==> src/rtl/uart_pkg.sv <==
// Shared UART definitions: transmit FSM state encoding and default parameters.
// Reused by uart_tx and uart_rx.
package uart_pkg;

  localparam int UART_DEFAULT_CLKS_PER_BIT = 868;  // 100 MHz / 115200 baud
  localparam int UART_DATA_WIDTH           = 8;

  typedef enum logic [2:0] {
    IDLE  = 3'd0,
    LOAD  = 3'd1,
    START = 3'd2,
    DATA  = 3'd3,
    STOP  = 3'd4
  } uart_tx_state_e;

endpackage

==> src/rtl/uart_baud_gen.sv <==
// Bit-period timer. Counts 0..CLKS_PER_BIT-1 while enabled and pulses o_tick
// for one cycle on the terminal count, then wraps to 0.
// Ports:
//   clk, n_rst : clock, async active-low reset
//   i_en       : count enable
//   i_clr      : synchronous clear (wins over enable)
//   o_tick     : single-cycle terminal-count pulse
module uart_baud_gen
  import uart_pkg::*;
#(
  parameter int CLKS_PER_BIT = UART_DEFAULT_CLKS_PER_BIT
) (
  input  logic clk,
  input  logic n_rst,
  input  logic i_en,
  input  logic i_clr,
  output logic o_tick
);

  localparam int            CW = $clog2(CLKS_PER_BIT);
  localparam logic [CW-1:0] TC = CW'(CLKS_PER_BIT - 1);

  logic [CW-1:0] cnt_q, cnt_d;

  assign o_tick = i_en && (cnt_q == TC);

  always_comb begin
    cnt_d = cnt_q;
    if (i_clr)     cnt_d = '0;
    else if (i_en) cnt_d = o_tick ? '0 : cnt_q + 1'b1;
  end

  always_ff @(posedge clk or negedge n_rst) begin
    if (!n_rst) cnt_q <= '0;
    else        cnt_q <= cnt_d;
  end

endmodule

==> src/rtl/uart_tx.sv <==
// UART transmitter fed from a sync_fifo read port. Pops one word when idle and
// the FIFO is non-empty, then sends start bit, DATA_WIDTH bits LSB-first and
// one stop bit, each CLKS_PER_BIT cycles long.
// Ports:
//   clk, n_rst    : clock, async active-low reset
//   i_fifo_empty  : FIFO empty flag
//   o_fifo_rd_en  : FIFO pop (data valid on i_fifo_data next cycle)
//   i_fifo_data   : FIFO read data, sampled only in LOAD
//   o_tx          : registered serial line, idle high
//   o_busy        : registered, high whenever a word is in flight
module uart_tx
  import uart_pkg::*;
#(
  parameter int DATA_WIDTH   = UART_DATA_WIDTH,
  parameter int CLKS_PER_BIT = UART_DEFAULT_CLKS_PER_BIT
) (
  input  logic                  clk,
  input  logic                  n_rst,
  input  logic                  i_fifo_empty,
  output logic                  o_fifo_rd_en,
  input  logic [DATA_WIDTH-1:0] i_fifo_data,
  output logic                  o_tx,
  output logic                  o_busy
);

  localparam int            BW   = $clog2(DATA_WIDTH + 1);
  localparam logic [BW-1:0] LAST = BW'(DATA_WIDTH - 1);

  uart_tx_state_e        state_q, state_d;
  logic [DATA_WIDTH-1:0] shift_q, shift_d;
  logic [BW-1:0]         bit_cnt_q, bit_cnt_d;
  logic                  tx_q, tx_d;
  logic                  busy_q, busy_d;
  logic                  rd_en;
  logic                  baud_en, baud_clr, tick;

  assign baud_en  = (state_q == START) || (state_q == DATA) || (state_q == STOP);
  assign baud_clr = (state_q == LOAD);

  uart_baud_gen #(.CLKS_PER_BIT(CLKS_PER_BIT)) u_baud (
    .clk    (clk),
    .n_rst  (n_rst),
    .i_en   (baud_en),
    .i_clr  (baud_clr),
    .o_tick (tick)
  );

  always_comb begin
    state_d   = state_q;
    shift_d   = shift_q;
    bit_cnt_d = bit_cnt_q;
    tx_d      = tx_q;
    rd_en     = 1'b0;
    case (state_q)
      IDLE: begin
        tx_d = 1'b1;
        if (!i_fifo_empty) begin
          rd_en   = 1'b1;
          state_d = LOAD;
        end
      end
      LOAD: begin
        shift_d   = i_fifo_data;
        bit_cnt_d = '0;
        tx_d      = 1'b0;  // start bit appears on the edge entering START
        state_d   = START;
      end
      START: begin
        if (tick) begin
          tx_d    = shift_q[0];
          state_d = DATA;
        end
      end
      DATA: begin
        if (tick) begin
          shift_d   = shift_q >> 1;
          bit_cnt_d = bit_cnt_q + 1'b1;
          if (bit_cnt_q == LAST) begin
            tx_d    = 1'b1;
            state_d = STOP;
          end else begin
            // next bit is what lands in [0] after this shift
            tx_d = shift_q[1];
          end
        end
      end
      STOP: begin
        if (tick) state_d = IDLE;
      end
      default: state_d = IDLE;
    endcase
    busy_d = (state_d != IDLE);
  end

  // Gate with reset so no pop is requested while held in reset.
  assign o_fifo_rd_en = rd_en && n_rst;
  assign o_tx         = tx_q;
  assign o_busy       = busy_q;

  always_ff @(posedge clk or negedge n_rst) begin
    if (!n_rst) begin
      state_q   <= IDLE;
      shift_q   <= '0;
      bit_cnt_q <= '0;
      tx_q      <= 1'b1;
      busy_q    <= 1'b0;
    end else begin
      state_q   <= state_d;
      shift_q   <= shift_d;
      bit_cnt_q <= bit_cnt_d;
      tx_q      <= tx_d;
      busy_q    <= busy_d;
    end
  end

endmodule

==> config.mk <==
export PLATFORM = asap7
export DESIGN_NAME = uart_tx
export DESIGN_NICKNAME = d
export VERILOG_FILES = /design/src/rtl/uart_pkg.sv /design/src/rtl/uart_baud_gen.sv /design/src/rtl/uart_tx.sv
export SDC_FILE = /design/constraint.sdc
export NUM_CORES = 1
export LEC_CHECK = 0
export BUFFER_PORTS_ARGS = -buffer_cell BUFx2_ASAP7_75t_R
export CORE_MARGIN = 1
export CORE_UTILIZATION = 51
export CORNER = WC
export DETAILED_ROUTE_END_ITERATION = 10
export PLACE_DENSITY_LB_ADDON = 0.25
export SETUP_SLACK_MARGIN = 10.0
export SYNTH_ARGS = -nofsm -noshare
export SYNTH_HDL_FRONTEND = slang
export SYNTH_HIERARCHICAL = 1
export SYNTH_MINIMUM_KEEP_SIZE = 0
export SYNTH_SLANG_ARGS = --single-unit
==> constraint.sdc <==
# times in ps, capacitances in fF
create_clock -name clk -period 1060 [get_ports clk]
set_input_delay 159 -clock clk [delete_from_list [all_inputs] [get_ports clk]]
set_output_delay 159 -clock clk [all_outputs]
set_load 10 [all_outputs]
==> results.md, run 1 <==
• completed — result of the run
• 135 um — Routed M2 length
• 365 um — Post-Route WL
• BUFx2 — clock root buffer
• 63.9% — Final period util
• 0 — Detail Route Antenna Nets
• bit_cnt_q[1] — capture point of the worst path
• flop — element type at the critical path end
• 6.29% — global-route total usage across every layer
• 13 — input/output buffers
• bit_cnt_q[1] — reg2reg end
• 100% — fraction of synthesis flops using an asynchronous set or reset pin
• DFFASRHQNx1 — top cell type by total area after synthesis
• 1532 — via total after detailed routing
• 1480 MHz — maximum clock frequency
• 627 um — first-pass GRT wire length
• 59.3% — core occupancy in the finished layout
• 10.9% — layout overhead on the synthesized area
• 0 — # Max-Cap Violations
• 0 — CTS-repair resized insts
• 0 — number of setup violations in the final report
• 27 — number of sinks driven by the clock tree
• built — TritonCTS clock tree
• 10.2 ps — worst clock skew
• 1 — H-tree levels
• 242 nW — P_leak
• 25.5% — ratio of cells with drive above 1 in the final layout
• DFFASRHQNx1 (27), INVx1 (22), OAI21x1 (12) — Post-synth top cells
• 677 ps — clock period minus final worst setup slack
• 2940 nW/um^2 — Cell Pwr Density
• 53.5% — initial cell density of the core
• 0 — final number of max-transition violations
• 77 ps — clock latency reported for the late side of the worst-skew pair
• state_q[1] — Worst R2R Start
• 44.5% — proportion of synthesized chip area in sequential cells
• 25 — violation count after the first detailed-routing iteration
• DFFASRHQNx1 (44%), OAI21x1 (6.1%), INVx1 (4.2%) — Synth area leaders
• state_q[1] — launch point of the critical path
• flop to flop — worst hold-check path type
• DFFASRHQNx1 — Post-synth top flop
• 23.0 um^2 — area of the mapped netlist
• 383 ps — worst reg-to-reg setup slack
• 72 ps — clock-pin slew reported for the worst setup and hold paths after clock tree synthesis
• 0 ps — setup tns final
• 200 — Total Nets Final
• 14 — num ports
• 75.0 uW — total power
• 27 — count of state elements after synthesis
• 1107 ps — worst path required time
• 1420 — number of global-route vias before repair
• 0 — post-CTS setup buffer count
• 33 — Synth Warn #
• 281 um — sum of net half-perimeters after detailed placement
• DFFASRHQNx1 — count leader, synth
• 43.8% — Slew HR
• 0.485 — weighted congestion at the end of routability-driven global placement
• 0 — Final Hold Viols
• 180 ps — slew at the pin closest to its max-slew limit
• flop to flop — WS Path Type
• flop — element type at the critical path start
• 0 — # diodes
• 0 — overall overflow remaining after global route
• 2 — worst-case clock buffer depth
• 34 um — wire length on M4
• 9 — worst-case reg-to-reg path depth
• 44.5% — portion of synthesized cell area occupied by the leading cell type
• 39 — Cell variety after synth
• 8.72 um — x dimension of the die
• 0 — count of hold buffers inserted by post-cts repair
• shift_q[2] — hold wc startpoint
• 8.72 um — Die Height
• 157 — Post-Synthesis Cells
• 724 ps — Data arrival, critical path
• 3 — number of buffers added by the clock tree synthesis step
• 183 um — M3 wire length
• 43.0 um^2 — core region area
• 24 — std cell rows
• 29 — maximum number of pins on one net before global-route repair
• 16 — worst-path fanout max
• 0.147 um^2 — syn avg cell area
• 599 uV — Max IR drop VDD
• 0 — number of remaining DRC errors
• no — RSZ-0062 raised after global routing
• 1.55 um — routed length per placed instance
• 76.0 um^2 — total die area
• M5 — top sig layer
• 6.49 — routed via count divided by cell count
• 4 — Initial DRT Pass Iterations
area by class of cell:
| type | instances | area, um^2 |
|---|---|---|
| fill | 221 | 17.5 |
| sequential | 27 | 10.2 |
| multi-input combinational | 93 | 10.2 |
| tap | 48 | 1.40 |
| tie | 27 | 1.18 |
| inverter | 24 | 1.12 |
| timing repair buffer | 13 | 0.948 |
| clock buffer | 4 | 0.423 |
worst max-delay path, cell delays in order (launching register included):
cell         delay, ps
DFFASRHQNx1        171
NAND2x1             49
NOR2x1              33
AO21x1              67
AND5x2              78
AND2x2              45
NOR2x1              27
OR3x1               93
OR3x1               61
AOI21x1             20
worst min path at each step:
stage               cells after the start    endpoint
detailed placement                      1  shift_q[5]
global placement                        1  shift_q[5]
global route                            1  shift_q[6]
finish                                  1  shift_q[2]
floorplan                               1  shift_q[2]
CTS                                     1  shift_q[5]
cells in the final DEF, fill, tap and decap left out, types with 5 or more instances in the layout:
cell,netlist,layout
NOR2x1,7,7
AND3x1,6,6
OA21x2,5,5
INVx1,22,22
BUFx2,3,16
TIEHIx1,2,27
AO21x1,7,7
OR3x1,10,10
AO221x1,6,6
DFFASRHQNx1,27,27
OAI21x1,12,12
layer usage:
layer	GRT usage, %	up-vias
M1	-	574
M2	15.0	850
M3	12.1	97
M4	1.23	11
M5	2.47	0
M6	0	0
M7	0	-
logic make-up after synthesis:
logic type             Yosys count  synth area share (%)
AND/OR/NAND/NOR                 47                  20.2
AO/OA/AOI/OAI                   42                  21.4
buffers and inverters           35                  10.8
flip-flops                      27                  44.5
XOR/XNOR                         4                  2.79
other                            2                 0.380
per-stage QoR:
stage	area (um^2)	std cells	hold slack [ps]	setup slack [ps]
floorplan	24.1	182	78.1	446
global placement	25.1	232	81.3	411
detailed placement	25.1	232	83.1	392
CTS	25.5	236	80.5	386
global route	25.5	236	82.5	359
finish	25.5	236	80.2	383
power by group:
group	total (mW)	leakage, nW	switching, mW	internal [mW]
clock	0.0123	7.07	0.00691	0.00541
combinational	0.0242	172	0.0109	0.0131
sequential	0.0385	62.3	0.00851	0.0299
registers in the layout, indices dropped and copies added, names as in the netlist:
register / cells
u_baud/cnt_q: 10
shift_q: 8
bit_cnt_q: 4
state_q: 3
o_busy: 1
o_tx: 1
No activity file was read; power rests on OpenSTA's default activity.
==> run 2: changes to the inputs <==
Clock period 1060 ps to 650 ps, I/O delays scaled along.
==> results.md, run 2 (synthesis results as in run 1) <==
• completed — result of the run
• DFFASRHQNx1 — slowest cell on the critical path
• 0 — # diodes
• 654 ps — Data arrival, critical path
• 12 — worst-path fanout max
• 1463 — number of global-route vias before repair
• 75.2 uW — design internal power
• 14 — num ports
• 34.8 ps — Hold WS
• 0 — number of setup violations in the final report
• 644 um — first-pass GRT wire length
• 123 ps — biggest cell delay along the critical path
• 92.9% — Final period util
• NAND2x1 > NOR2x1 > AO21x1 > AND5x2 > AND2x2 > NOR2x1 > OR3x1 > AO221x1 > OAI21x1 — critical-path cell list
• 8.72 um — Die Height
• 245 nW — P_leak
• 0 — Final Hold Viols
• 59.8% — core occupancy in the finished layout
• 43.7% — Slew HR
• 2 — worst-case clock buffer depth
• 236 — total placed cells including tap cells
• 1 — H-tree levels
• NOR2x1 — most numerous cell on the critical path
• BUFx2 — clock root buffer
• 240 — Finished Layout Cells
• 0 — post-CTS setup buffer count
• DFFASRHQNx1 (27), TIEHIx1 (27), INVx1 (22) — top library cells by usage in the layout, fill and taps aside
• 78 ps — clock-pin slew reported for the worst setup and hold paths after clock tree synthesis
• 6.27 — routed via count divided by cell count
• 76.0 um^2 — total die area
• 10.2 um^2 — Sequential Area
• 0 — CTS-repair resized insts
• 0 — count of hold buffers inserted by post-cts repair
• 78 ps — clock latency reported for the late side of the worst-skew pair
• 701 ps — worst path required time
• 43.0 um^2 — core region area
• state_q[1] — launch point of the critical path
• state_q[1] — Worst R2R Start
• 6.39% — global-route total usage across every layer
• 0 ps — setup tns final
• 27.1% — ratio of cells with drive above 1 in the final layout
• 10.2 um^2 — area of the multi-input gates
• 3 — number of buffers added by the clock tree synthesis step
• 3 — Initial DRT Pass Iterations
• 0 — overall overflow remaining after global route
• 14.4% — relative contribution of the clock network to total power
• 44.5 uW — net switching component of the power
• 286 um — sum of net half-perimeters after detailed placement
• 9 — worst-case reg-to-reg path depth
• 1.54 um — routed length per placed instance
• u_baud/cnt_q (10), shift_q (8), bit_cnt_q (4) — Largest regs
• 51.0% — fraction of power consumed by sequential logic
• 24 — std cell rows
• 28 — maximum number of pins on one net before global-route repair
• flop — element type at the critical path end
• 53.5% — initial cell density of the core
• 250 — filler instances
• shift_q[5] — capture point of the worst path
• 11.8% — layout overhead on the synthesized area
• 46 ps — worst reg-to-reg setup slack
• 370 um — Post-Route WL
• 9.29 ps — worst clock skew
• 34.7% — Logic pwr share
• 28 — violation count after the first detailed-routing iteration
• 0 — final number of max-transition violations
• 180 ps — slew at the pin closest to its max-slew limit
• 27 — number of sinks driven by the clock tree
• 0 — number of remaining DRC errors
• 1390 uV — Max IR drop VDD
• 13 — input/output buffers
• 8.72 um — x dimension of the die
• 120 uW — total power
• flop — element type at the critical path start
• 204 — Total Nets Final
• flop to flop — WS Path Type
• 10 — number of flip-flops in the largest register
• 1660 MHz — maximum clock frequency
• input port to flop — worst hold-check path type
• built — TritonCTS clock tree
• 4660 nW/um^2 — Cell Pwr Density
• no — RSZ-0062 raised after global routing
• 0 — Detail Route Antenna Nets
• 0.490 — weighted congestion at the end of routability-driven global placement
• 0 — # Max-Cap Violations
• u_baud/cnt_q — largest register by flop count
• 37.1% — switch share
• 604 ps — clock period minus final worst setup slack
• 1505 — via total after detailed routing
• shift_q[5] — reg2reg end
run 2: worst max-delay path: cells and delay by family (launching register included):
| family | cells | cell delay, ps |
|---|---|---|
| flip-flops | 1 | 123 |
| AO/OA/AOI/OAI | 3 | 148 |
| AND/OR/NAND/NOR | 6 | 302 |
run 2: per-stage QoR:
stage | setup slack (ps) | area, um^2
final | 46.5 | 25.7
after global routing | 23.8 | 25.7
after CTS | 46.1 | 25.7
after detailed placement | 57.5 | 25.4
after global placement | 74.4 | 25.4
after floorplan | 36.3 | 24.1
run 2: worst min path at each step:
| stage | start | end | slack, ps | cells after the start |
|---|---|---|---|---|
| after detailed placement | shift_q[3] | shift_q[3] | 82 | 1 |
| after floorplan | n_rst | o_tx | 55 | 0 |
| after global routing | i_fifo_data[7] | shift_q[7] | 28 | 2 |
| after CTS | i_fifo_data[7] | shift_q[7] | 33 | 2 |
| final | i_fifo_data[7] | shift_q[7] | 35 | 2 |
| after global placement | shift_q[4] | shift_q[4] | 81 | 1 |
run 2: routing by layer:
layer  up-vias  track usage [%]  routed length [um]
M1         582                -                   -
M2         829             15.0                 139
M3          83             12.9                 185
M4          11             1.45                  35
M5           0             1.74                   9
M6           0                0                   0
M7           -                0                   0
run 2: layout make-up:
| class | instances | area share, % |
|---|---|---|
| repair buffers | 17 | 4.82 |
| clock inverters | 1 | 0.453 |
| well taps | 48 | 5.44 |
| multi-input cells | 93 | 39.7 |
| inverters | 24 | 4.36 |
| tie cells | 27 | 4.59 |
| clock buffers | 3 | 0.850 |
| flip-flops and latches | 27 | 39.8 |
run 2: power groups by stage:
stage / combinational, mW / sequential (mW) / clock (mW)
4_1_cts: 0.0416 / 0.0611 / 0.0175
6_report: 0.0416 / 0.0612 / 0.0173
3_5_place_dp: 0.0413 / 0.0621 / 0
2_1_floorplan: 0.0415 / 0.0605 / 0
3_3_place_gp: 0.0406 / 0.0617 / 0
5_1_grt: 0.0435 / 0.0622 / 0.0184
